===== src/rtl/data_bus_arbiter_if.sv =====
// Signal bundle between the arbiter and its surroundings (two masters plus data_mem).
// The slave modport is the arbiter's view. The master modport is the view of the
// system around it: the cores drive the m* requests and data_mem drives s_dat_i/s_ack_i.
interface data_bus_arbiter_if #(
   parameter int unsigned AW = 8,
   parameter int unsigned DW = 8
);
   // Master 0 (Gumnut data port)
   logic          m0_cyc_i;
   logic          m0_stb_i;
   logic          m0_we_i;
   logic [AW-1:0] m0_adr_i;
   logic [DW-1:0] m0_dat_i;
   logic [DW-1:0] m0_dat_o;
   logic          m0_ack_o;
   logic          m0_err_o;

   // Master 1 (auxiliary: DMA / debug loader)
   logic          m1_cyc_i;
   logic          m1_stb_i;
   logic          m1_we_i;
   logic [AW-1:0] m1_adr_i;
   logic [DW-1:0] m1_dat_i;
   logic [DW-1:0] m1_dat_o;
   logic          m1_ack_o;
   logic          m1_err_o;

   // Shared slave bus towards data_mem
   logic          s_cyc_o;
   logic          s_stb_o;
   logic          s_we_o;
   logic [AW-1:0] s_adr_o;
   logic [DW-1:0] s_dat_o;
   logic [DW-1:0] s_dat_i;
   logic          s_ack_i;

   logic [1:0]    grant_o;

   modport slave (
      input  m0_cyc_i, m0_stb_i, m0_we_i, m0_adr_i, m0_dat_i,
      output m0_dat_o, m0_ack_o, m0_err_o,
      input  m1_cyc_i, m1_stb_i, m1_we_i, m1_adr_i, m1_dat_i,
      output m1_dat_o, m1_ack_o, m1_err_o,
      output s_cyc_o, s_stb_o, s_we_o, s_adr_o, s_dat_o,
      input  s_dat_i, s_ack_i,
      output grant_o
   );

   modport master (
      output m0_cyc_i, m0_stb_i, m0_we_i, m0_adr_i, m0_dat_i,
      input  m0_dat_o, m0_ack_o, m0_err_o,
      output m1_cyc_i, m1_stb_i, m1_we_i, m1_adr_i, m1_dat_i,
      input  m1_dat_o, m1_ack_o, m1_err_o,
      input  s_cyc_o, s_stb_o, s_we_o, s_adr_o, s_dat_o,
      output s_dat_i, s_ack_i,
      input  grant_o
   );
endinterface


===== src/rtl/data_bus_arbiter.sv =====
// Two-master round-robin arbiter for the data memory bus. The grant is held for a
// whole cyc, and each access that gets no ack within TIMEOUT strobe cycles is
// answered with a one-cycle error pulse instead of hanging the requester.
module data_bus_arbiter #(
   parameter int unsigned AW      = 8,
   parameter int unsigned DW      = 8,
   parameter int unsigned TIMEOUT = 15
) (
   input logic               clk_i,
   input logic               rst_i,
   data_bus_arbiter_if.slave bus
);

   localparam int unsigned CW = $clog2(TIMEOUT + 1);

   typedef enum logic [1:0] {StIdle, StGnt0, StGnt1} state_e;

   state_e        state_q, state_d;
   logic          last_owner_q, last_owner_d;
   logic [CW-1:0] cnt_q, cnt_d;

   logic          own_cyc;
   logic          own_stb;
   logic          own_we;
   logic [AW-1:0] own_adr;
   logic [DW-1:0] own_dat;
   logic          in_gnt;
   logic          err_now;
   logic          s_stb;

   // Select the current owner's request signals; zeros when nobody owns the bus.
   always_comb begin
      own_cyc = 1'b0;
      own_stb = 1'b0;
      own_we  = 1'b0;
      own_adr = '0;
      own_dat = '0;
      in_gnt  = 1'b0;
      case (state_q)
         StGnt0: begin
            own_cyc = bus.m0_cyc_i;
            own_stb = bus.m0_stb_i;
            own_we  = bus.m0_we_i;
            own_adr = bus.m0_adr_i;
            own_dat = bus.m0_dat_i;
            in_gnt  = 1'b1;
         end
         StGnt1: begin
            own_cyc = bus.m1_cyc_i;
            own_stb = bus.m1_stb_i;
            own_we  = bus.m1_we_i;
            own_adr = bus.m1_adr_i;
            own_dat = bus.m1_dat_i;
            in_gnt  = 1'b1;
         end
         default: ;
      endcase
   end

   // Timeout detection; an ack arriving on the limit cycle wins over the error.
   always_comb begin
      err_now = in_gnt && (cnt_q == CW'(TIMEOUT)) && !bus.s_ack_i;
      s_stb   = own_stb && !err_now;
   end

   // Drive the slave bus and route ack/err/read data back to the owner only.
   always_comb begin
      bus.s_cyc_o  = own_cyc;
      bus.s_stb_o  = s_stb;
      bus.s_we_o   = own_we;
      bus.s_adr_o  = own_adr;
      bus.s_dat_o  = own_dat;
      bus.m0_ack_o = 1'b0;
      bus.m0_err_o = 1'b0;
      bus.m0_dat_o = '0;
      bus.m1_ack_o = 1'b0;
      bus.m1_err_o = 1'b0;
      bus.m1_dat_o = '0;
      bus.grant_o  = 2'b00;
      if (state_q == StGnt0) begin
         bus.m0_ack_o = bus.s_ack_i && s_stb;
         bus.m0_err_o = err_now;
         bus.m0_dat_o = bus.s_dat_i;
         bus.grant_o  = 2'b01;
      end else if (state_q == StGnt1) begin
         bus.m1_ack_o = bus.s_ack_i && s_stb;
         bus.m1_err_o = err_now;
         bus.m1_dat_o = bus.s_dat_i;
         bus.grant_o  = 2'b10;
      end
   end

   // Arbitration: round-robin on ties, hold while the owner keeps cyc, hand off directly.
   always_comb begin
      state_d      = state_q;
      last_owner_d = last_owner_q;
      case (state_q)
         StIdle: begin
            if (bus.m0_cyc_i && bus.m1_cyc_i) begin
               state_d = last_owner_q ? StGnt0 : StGnt1;
            end else if (bus.m0_cyc_i) begin
               state_d = StGnt0;
            end else if (bus.m1_cyc_i) begin
               state_d = StGnt1;
            end
         end
         StGnt0: begin
            last_owner_d = 1'b0;
            if (!bus.m0_cyc_i) begin
               state_d = bus.m1_cyc_i ? StGnt1 : StIdle;
            end
         end
         StGnt1: begin
            last_owner_d = 1'b1;
            if (!bus.m1_cyc_i) begin
               state_d = bus.m0_cyc_i ? StGnt0 : StIdle;
            end
         end
         default: state_d = StIdle;
      endcase
   end

   // Count strobe cycles still waiting for an ack; any ack, idle strobe or regrant restarts it.
   always_comb begin
      if ((state_d != state_q) || bus.s_ack_i || !s_stb) begin
         cnt_d = '0;
      end else begin
         cnt_d = cnt_q + CW'(1);
      end
   end

   // State registers; reset favours master 0 on the first tie.
   always_ff @(posedge clk_i or posedge rst_i) begin
      if (rst_i) begin
         state_q      <= StIdle;
         last_owner_q <= 1'b1;
         cnt_q        <= '0;
      end else begin
         state_q      <= state_d;
         last_owner_q <= last_owner_d;
         cnt_q        <= cnt_d;
      end
   end

endmodule


===== src/flat_wrapper.sv =====
// flat-port wrapper written by rule: the top's interface ports become plain ports
module data_bus_arbiter_flat 
#(
   parameter int unsigned AW      = 8,
   parameter int unsigned DW      = 8,
   parameter int unsigned TIMEOUT = 15
)
  (clk_i, rst_i, bus_m0_cyc_i, bus_m0_stb_i, bus_m0_we_i, bus_m0_adr_i, bus_m0_dat_i, bus_m0_dat_o, bus_m0_ack_o, bus_m0_err_o, bus_m1_cyc_i, bus_m1_stb_i, bus_m1_we_i, bus_m1_adr_i, bus_m1_dat_i, bus_m1_dat_o, bus_m1_ack_o, bus_m1_err_o, bus_s_cyc_o, bus_s_stb_o, bus_s_we_o, bus_s_adr_o, bus_s_dat_o, bus_s_dat_i, bus_s_ack_i, bus_grant_o);
  data_bus_arbiter_if #(.AW(AW), .DW(DW)) bus_i ();
  input logic clk_i;
  input logic rst_i;
  input wire logic [$bits(bus_i.m0_cyc_i)-1:0] bus_m0_cyc_i;
  input wire logic [$bits(bus_i.m0_stb_i)-1:0] bus_m0_stb_i;
  input wire logic [$bits(bus_i.m0_we_i)-1:0] bus_m0_we_i;
  input wire logic [$bits(bus_i.m0_adr_i)-1:0] bus_m0_adr_i;
  input wire logic [$bits(bus_i.m0_dat_i)-1:0] bus_m0_dat_i;
  output wire logic [$bits(bus_i.m0_dat_o)-1:0] bus_m0_dat_o;
  output wire logic [$bits(bus_i.m0_ack_o)-1:0] bus_m0_ack_o;
  output wire logic [$bits(bus_i.m0_err_o)-1:0] bus_m0_err_o;
  input wire logic [$bits(bus_i.m1_cyc_i)-1:0] bus_m1_cyc_i;
  input wire logic [$bits(bus_i.m1_stb_i)-1:0] bus_m1_stb_i;
  input wire logic [$bits(bus_i.m1_we_i)-1:0] bus_m1_we_i;
  input wire logic [$bits(bus_i.m1_adr_i)-1:0] bus_m1_adr_i;
  input wire logic [$bits(bus_i.m1_dat_i)-1:0] bus_m1_dat_i;
  output wire logic [$bits(bus_i.m1_dat_o)-1:0] bus_m1_dat_o;
  output wire logic [$bits(bus_i.m1_ack_o)-1:0] bus_m1_ack_o;
  output wire logic [$bits(bus_i.m1_err_o)-1:0] bus_m1_err_o;
  output wire logic [$bits(bus_i.s_cyc_o)-1:0] bus_s_cyc_o;
  output wire logic [$bits(bus_i.s_stb_o)-1:0] bus_s_stb_o;
  output wire logic [$bits(bus_i.s_we_o)-1:0] bus_s_we_o;
  output wire logic [$bits(bus_i.s_adr_o)-1:0] bus_s_adr_o;
  output wire logic [$bits(bus_i.s_dat_o)-1:0] bus_s_dat_o;
  input wire logic [$bits(bus_i.s_dat_i)-1:0] bus_s_dat_i;
  input wire logic [$bits(bus_i.s_ack_i)-1:0] bus_s_ack_i;
  output wire logic [$bits(bus_i.grant_o)-1:0] bus_grant_o;
  assign bus_i.m0_cyc_i = bus_m0_cyc_i;
  assign bus_i.m0_stb_i = bus_m0_stb_i;
  assign bus_i.m0_we_i = bus_m0_we_i;
  assign bus_i.m0_adr_i = bus_m0_adr_i;
  assign bus_i.m0_dat_i = bus_m0_dat_i;
  assign bus_m0_dat_o = bus_i.m0_dat_o;
  assign bus_m0_ack_o = bus_i.m0_ack_o;
  assign bus_m0_err_o = bus_i.m0_err_o;
  assign bus_i.m1_cyc_i = bus_m1_cyc_i;
  assign bus_i.m1_stb_i = bus_m1_stb_i;
  assign bus_i.m1_we_i = bus_m1_we_i;
  assign bus_i.m1_adr_i = bus_m1_adr_i;
  assign bus_i.m1_dat_i = bus_m1_dat_i;
  assign bus_m1_dat_o = bus_i.m1_dat_o;
  assign bus_m1_ack_o = bus_i.m1_ack_o;
  assign bus_m1_err_o = bus_i.m1_err_o;
  assign bus_s_cyc_o = bus_i.s_cyc_o;
  assign bus_s_stb_o = bus_i.s_stb_o;
  assign bus_s_we_o = bus_i.s_we_o;
  assign bus_s_adr_o = bus_i.s_adr_o;
  assign bus_s_dat_o = bus_i.s_dat_o;
  assign bus_i.s_dat_i = bus_s_dat_i;
  assign bus_i.s_ack_i = bus_s_ack_i;
  assign bus_grant_o = bus_i.grant_o;
  data_bus_arbiter #(.AW(AW), .DW(DW), .TIMEOUT(TIMEOUT)) u_core (.clk_i(clk_i), .rst_i(rst_i), .bus(bus_i));
endmodule

===== config.mk =====
export PLATFORM = asap7
export DESIGN_NAME = data_bus_arbiter_flat
export DESIGN_NICKNAME = d
export VERILOG_FILES = /design/src/rtl/data_bus_arbiter_if.sv /design/src/rtl/data_bus_arbiter.sv /design/src/flat_wrapper.sv
export SDC_FILE = /design/constraint.sdc
export NUM_CORES = 1
export LEC_CHECK = 0
export ABC_AREA = 1
export BUFFER_PORTS_ARGS = -buffer_cell BUFx2_ASAP7_75t_R
export CAP_MARGIN = 10
export CELL_PAD_IN_SITES_DETAIL_PLACEMENT = 1
export CELL_PAD_IN_SITES_GLOBAL_PLACEMENT = 1
export CORE_MARGIN = 2
export CORE_UTILIZATION = 27
export CORNER = BC
export DETAILED_ROUTE_END_ITERATION = 12
export PLACE_DENSITY = 0.87
export SKIP_CTS_REPAIR_TIMING = 1
export SLEW_MARGIN = 20
export SYNTH_ARGS = -nofsm -noshare
export SYNTH_HDL_FRONTEND = slang
export SYNTH_SLANG_ARGS = --single-unit

===== constraint.sdc =====
# times in ps, capacitances in fF
create_clock -name clk_i -period 185 [get_ports clk_i]
set_input_delay 27.75 -clock clk_i [delete_from_list [all_inputs] [get_ports clk_i]]
set_output_delay 27.75 -clock clk_i [all_outputs]
set_load 3 [all_outputs]

==> results of run 1 <==
-- layout make-up --
class                   count  area [µm²]  share of cell area
repair buffers            114        10.0               0.415
flip-flops and latches      7        2.65               0.110
inverters                  11       0.569              0.0235
multi-input cells          75        8.89               0.367
clock buffers               4       0.292              0.0120
well taps                  50        1.46              0.0602
tie cells                   7       0.306              0.0126
-- cell families after synthesis --
family                   after synthesis  share of synthesized area
AND/OR/NAND/NOR                       45                      0.357
XOR/XNOR                               4                     0.0497
AO/OA/AOI/OAI                         25                      0.258
buffers and inverters                 21                      0.116
adder cells (fa/ha/maj)                1                     0.0102
flip-flops                             7                      0.206
other                                  1                    0.00339
-- where the power goes --
part	internal [µW]	switching, µW
combinational	379	356
clock	28.4	20.0
sequential	58.7	10.6
total	467	387
-- flip-flops by register name, indices dropped and copies added (netlist names) --
name and cells:
u_core.last_owner_q 1, u_core.state_q 2, u_core.cnt_q 4
-- metrics by stage --
step / TNS, ps / cell area [µm²] / instances / setup WS, ps
final: -304 / 24.2 / 268 / -15.2
after detailed placement: 0 / 21.3 / 249 / 7.13
after CTS: -534 / 21.6 / 253 / -24.0
after global placement: 0 / 21.3 / 249 / 7.64
after global routing: -444 / 24.2 / 268 / -20.7
after floorplan: 0 / 13.2 / 110 / 13.6
-- worst min-delay path by stage --
stage / startpoint / endpoint / depth (start not counted)
final: rst_i / u_core.state_q[0] / 2
after CTS: rst_i / u_core.state_q[1] / 2
after global placement: rst_i / u_core.state_q[0] / 2
after global routing: rst_i / u_core.state_q[0] / 2
after floorplan: rst_i / u_core.cnt_q[0] / 1
after detailed placement: rst_i / u_core.state_q[1] / 2
-- worst max-delay path, stage by stage (launching register included) --
cell,delay [ps]
DFFASRHQNx1,54
BUFx6f,21
NOR2x2,11
AO22x2,23
AND3x1,19
BUFx3,15
-- cells in the final DEF, fill, tap and decap left out --
cell type    count
AND3x1          20
TIEHIx1          7
NOR2x1           6
BUFx2           55
AND2x4           1
AND2x2           2
NAND2x1          7
AO31x2           1
NAND2x2          2
BUFx3           48
INVx1            9
XOR2x2           2
NOR2x2           2
MAJx2            1
NAND3x2          1
BUFx4f           2
AO22x1          13
AO22x2           6
XNOR2x2          2
AOI21x1          5
INVx2            1
BUFx6f          13
INVx6            1
DFFASRHQNx1      7
NOR3x1           4
-- routing by layer --
layer,vias to the layer above,global-route usage
M1,580,-
M2,765,0.109
M3,107,0.0885
M4,32,0.0398
M5,0,0.0143
M6,0,0
M7,-,0
==> results by group, run 1 <==
Detailed routing
  • M3 WL: around 270 µm
  • Post-route ant nets: 0
  • Via Count: 1484
  • Initial drt markers: 37
  • Post-route DRC violation count: 0
  • Post-DR vias/cell: 5.54
  • Max Used Layer: M5
  • Pre-antenna DRT Iters: 2
  • Avg WL per Cell: 2.28 µm
  • Total Wirelength: 612 µm
  • Wire length on M2: 241 µm
  • M4 wire length: 71 µm

Run status
  • Status: finished with violations
  • Failing checks: negative setup slack

Worst hold path
  • Path type of the worst min-delay path: primary input to async pin

Worst setup path
  • Critical Path Sink: bus_m0_ack_o
  • Crit path from: u_core.state_q[1]
  • R2r endpoint: u_core.cnt_q[2]
  • Critical Path Sink Type: primary output
  • Flop2flop setup slack: 9 ps
  • CP Class: flip-flop to primary output
  • Worst EP required: between 150 and 200 ps
  • Worst R2R Path Depth: 8
  • Maximum fanout along the worst path: 4
  • Worst r2r src: u_core.state_q[0]
  • Startpoint types: flip-flop
  • Critical Path AT: between 150 and 200 ps

Timing
  • Slew of the pin with the lowest slew margin: between 40 and 50 ps
  • Final setup skew: around 1.5 ps
  • Max-slew violation count: 0
  • Period utilization: 1.08
  • Final setup vio count: 30
  • Fmax achieved: 5000 MHz
  • RSZ-0062 raised after global routing: true
  • Min cycle time layout: between 200 and 250 ps
  • Setup ws final: -15.2 ps
  • Max-slew headroom: 0.862
  • Final hold violation count: 0
  • Fin Hold WS: 8.38 ps

Clock network
  • Clock Tree Buf Depth: 2
  • Num Clock Sinks: 7
  • H-tree depth: 1
  • CTS tree: built
  • Worst skew pair latency: 27 ps
  • Clk slew on worst S/H paths: 11 ps
  • Root Buffer: BUFx2
  • Total CTS buffers: 3

Placement
  • Post-DP HPWL: 472 µm
  • PortBufs: 89
  • GP Congestion: 0.530

GRT
  • Gr usage total: 0.0512
  • First-pass GRT wire length: 782 µm
  • Number of global-route vias before repair: 1359
  • Largest net degree at the start of global routing: 22
  • Grt ovf: 0

Floorplan
  • Core area: 46.3 µm²
  • Die Area: around 120 µm²
  • Starting density of the core: 0.279
  • Rows: 25
  • Die H: 10.9 µm
  • I/O pin count: 90
  • Die Wd: between 10 and 15 µm

Synthesis
  • Synth Area per Inst: 0.124 µm²
  • Count leader, synth: AND3x1
  • Post-synth top cells: AND3x1 (20), AO22x1 (18), INVx1 (9), NAND2x1 (8)
  • Top cells by area, synth: DFFASRHQNx1 (21%), AO22x1 (18%), AND3x1 (14%)
  • FF+latch count, synth: 7
  • Synth Instances: 104
  • Syn Std Cell Area: between 10 and 15 µm²
  • Sequential share of the synthesized area: 0.206
  • Post-synthesis cell type count: 22
  • Asr flop ratio synth: 1.00
  • Prevailing post-synth register cell: DFFASRHQNx1
  • Synth top area share: 0.206
  • Largest area contributor in the netlist: DFFASRHQNx1
  • Ys Warns: 1

Power
  • Peak VDD IR: 6140 µV
  • Final Power: 854 µW
  • Pleak: 0.0149 µW
  • Power per cell area: 35200 mW/mm²

Final layout
  • Nets: ~270
  • Final Core Density: 0.523
  • ANT cells: 0
  • Layout cell share with drive strength beyond 1: 0.642
  • Synth-to-Final Area Change: 87.7%
  • # fillers: between 300 and 400

Run
  • # Max-Cap Violations: 0
No activity file was read; power rests on OpenSTA's default activity.
==> run 2, diff against run 1 <==
- BUFFER_PORTS_ARGS: -buffer_cell BUFx2_ASAP7_75t_R -> default
- CORE_UTILIZATION: 27 -> 42
- DONT_BUFFER_PORTS: default -> 1
- PLACE_DENSITY: 0.87 -> 0.85
==> run 2 against run 1 <==
Effect of this change: the run still ends with negative setup slack unresolved; die area decreased by 24%; maximum frequency increased by 4.4%; count of clock-buffer cells in the layout unchanged; sequential power decreased by 2%; sequential share of layout area increased by 4.8 points; critical path depth unchanged; first-iteration DRC count decreased by 73%; final cell count decreased by 39%; worst hold slack got worse by 5.2 ps; critical path type unchanged; critical endpoint is now bus_s_stb_o; largest cell class is now multi-input combinational cells; highest routed layer unchanged.
==> results by group, run 2 (synthesized netlist as in run 1, its figures left out) <==
Run status
  • Status: finished with violations (unchanged)
  • Failing checks: negative setup slack (unchanged)

GRT
  • Grt ovf: 0 (unchanged)
  • First-pass GRT wire length: 563 µm (was 782 µm)
  • Gr usage total: 0.0489 (was 0.0512)
  • Number of global-route vias before repair: 962 (was 1359)
  • Largest net degree at the start of global routing: 22 (unchanged)

Timing
  • Period utilization: 1.04 (was 1.08)
  • Slew of the pin with the lowest slew margin: 43.2 ps (was 44.2 ps)
  • Fmax achieved: 5220 MHz (was 5000 MHz)
  • Setup ws final: -6.67 ps (was -15.2 ps)
  • Max-slew violation count: 0 (unchanged)
  • Setup TNS: -57.5 ps (was -304 ps)
  • Final setup vio count: 23 (was 30)
  • Max-slew headroom: 0.865 (was 0.862)
  • Min cycle time layout: 192 ps (was 200 ps)
  • RSZ-0062 raised after global routing: true (unchanged)
  • Final hold violation count: 0 (unchanged)
  • Fin Hold WS: 3.14 ps (was 8.38 ps)
  • Final setup skew: 1.76 ps (was 1.51 ps)

Placement
  • GP Congestion: 0.467 (was 0.530)
  • Placed cell count: 147 (was 249)
  • PortBufs: 0 (was 89)
  • Post-DP HPWL: 380 µm (was 472 µm)

Floorplan
  • Rows: 19 (was 25)
  • Starting density of the core: 0.461 (was 0.279)
  • I/O pin count: 90 (unchanged)
  • Die Area: 91.0 µm² (was 119 µm²)
  • Die Wd: 9.54 µm (was 10.9 µm)
  • Die H: 9.54 µm (was 10.9 µm)
  • Core area: 28.0 µm² (was 46.3 µm²)

Detailed routing
  • Initial drt markers: 10 (was 37)
  • Wire length on M2: 151 µm (was 241 µm)
  • Post-DR vias/cell: 6.37 (was 5.54)
  • Post-route DRC violation count: 0 (unchanged)
  • Post-route ant nets: 0 (unchanged)
  • Total Wirelength: 434 µm (was 612 µm)
  • M3 WL: 175 µm (was 273 µm)
  • Avg WL per Cell: 2.65 µm (was 2.28 µm)
  • M4 wire length: 70 µm (was 71 µm)
  • Via Count: 1044 (was 1484)
  • Pre-antenna DRT Iters: 2 (unchanged)

Clock network
  • Worst skew pair latency: 27 ps (about the same)
  • Clock Tree Buf Depth: 2 (unchanged)
  • Clk slew on worst S/H paths: 12 ps (was 11 ps)
  • Total CTS buffers: 3 (unchanged)
  • H-tree depth: 1 (unchanged)
  • Root Buffer: BUFx2 (unchanged)
  • Num Clock Sinks: 7 (unchanged)
  • CTS tree: built (unchanged)

Worst setup path
  • Startpoint types: flip-flop (unchanged)
  • Critical path's most frequent cell: AND2x4
  • Sequence of cells on the critical path: BUFx6f -> XOR2x2 -> AND2x4 -> NAND2x2 -> AND2x4 (was BUFx6f -> NOR2x2 -> AO22x2 -> AND3x1 -> BUFx3)
  • Critical Path Sink Type: primary output (unchanged)
  • Worst r2r src: u_core.state_q[0] (unchanged)
  • Critical Path Sink: bus_s_stb_o (was bus_m0_ack_o)
  • Flop2flop setup slack: 7 ps (was 9 ps)
  • Maximum fanout along the worst path: 3 (was 4)
  • CP Class: flip-flop to primary output (unchanged)
  • R2r endpoint: u_core.cnt_q[3] (was u_core.cnt_q[2])
  • Critical Path AT: 164 ps (was 172 ps)
  • Critical path's slowest cell: DFFASRHQNx1 (unchanged)
  • CP max stage delay: 48 ps (was 54 ps)
  • Worst EP required: 157 ps (about the same)
  • Crit path from: u_core.state_q[0] (was u_core.state_q[1])
  • Worst R2R Path Depth: 8 (unchanged)

Final layout
  • Synth-to-Final Area Change: 30.6% (was 87.7%)
  • # fillers: 203 (was 363)
  • Final Core Density: 0.602 (was 0.523)
  • Biggest regs: u_core.cnt_q (4), u_core.state_q (2), u_core.last_owner_q (1) (unchanged)
  • ANT cells: 0 (unchanged)
  • Nets: 176 (was 268)
  • Top reg by flops: u_core.cnt_q (unchanged)
  • Final Non-Filler Cells: 164 (was 268)
  • Commonest non-fill, non-tap cell in the layout: AO22x2 (was BUFx2)
  • Layout cell share with drive strength beyond 1: 0.516 (was 0.642)
  • Most frequent cells in the layout: AO22x2 (19), AND3x1 (16), BUFx3 (15), INVx1 (9) (was BUFx2 (55), BUFx3 (48), AND3x1 (20), AO22x1 (13), BUFx6f (13))
  • Max reg flops: 4 (unchanged)

Power
  • Final Power: 710 µW (was 854 µW)
  • Peak VDD IR: 16100 µV (was 6140 µV)
  • Power per cell area: 42100 mW/mm² (was 35200 mW/mm²)
  • Pleak: 0.00962 µW (was 0.0149 µW)

Worst hold path
  • Path type of the worst min-delay path: primary input to flip-flop (was primary input to async pin)

Run
  • # Max-Cap Violations: 0 (unchanged)
==> run 2: cell types whose count changed in the layout (fill, tap and decap cells not counted), moves of 4 or more <==
cell and change:
BUFx2 -51, BUFx3 -33, AO22x1 -13, AO22x2 +13, BUFx6f -7, AND3x1 -4
==> run 2: routing by layer <==
layer  global-route usage  vias to the layer above  part of all wire
M3                 0.0873                      102              0.40
M1                      -                      396                 -
M6                      0                        0                 0
M2                 0.0951                      509              0.35
M4                 0.0331                       37              0.16
M7                      0                        -                 0
M5                 0.0266                        0             0.083
==> run 2: how the worst min path moves through the flow <==
stage                       startpoint                end  slack, ps  cells after the start
after floorplan                  rst_i    u_core.cnt_q[0]         25                      1
after global placement           rst_i  u_core.state_q[0]         24                      1
after detailed placement         rst_i  u_core.state_q[0]         24                      1
after CTS                        rst_i  u_core.state_q[0]         -5                      1
after global routing      bus_m1_cyc_i  u_core.state_q[1]          3                      2
final                     bus_m1_cyc_i  u_core.state_q[1]          3                      2
==> run 2: critical path: cells and delay by family, from the launching register on <==
kind,cells,cell delay [ps]
xor+xnor,1,26
flops,1,48
buf+inv,1,18
simple gates,3,43
==> run 2: through the flow <==
step,area (µm²),setup slack (ps)
6_report,16.9,-6.67
5_1_grt,16.9,-10.4
4_1_cts,14.7,-20.3
3_5_place_dp,14.2,11.0
3_3_place_gp,14.2,12.3
2_1_floorplan,13.2,13.6
==> run 2: cell type report <==
class / instances / area [µm²] / area share
clock buffer: 4 / 0.452 / 0.0268
inverter: 11 / 0.569 / 0.0337
multi-input combinational: 75 / 9.51 / 0.564
sequential: 7 / 2.65 / 0.157
tap: 38 / 1.11 / 0.0657
tie: 7 / 0.306 / 0.0182
timing repair buffer: 22 / 2.26 / 0.134
==> run 2: power breakdown <==
part / switching, µW / internal, µW / total, µW
Sequential: 9.32 / 58.6 / 68.0
Combinational: 313 / 250 / 563
Clock: 21.4 / 57.7 / 79.1
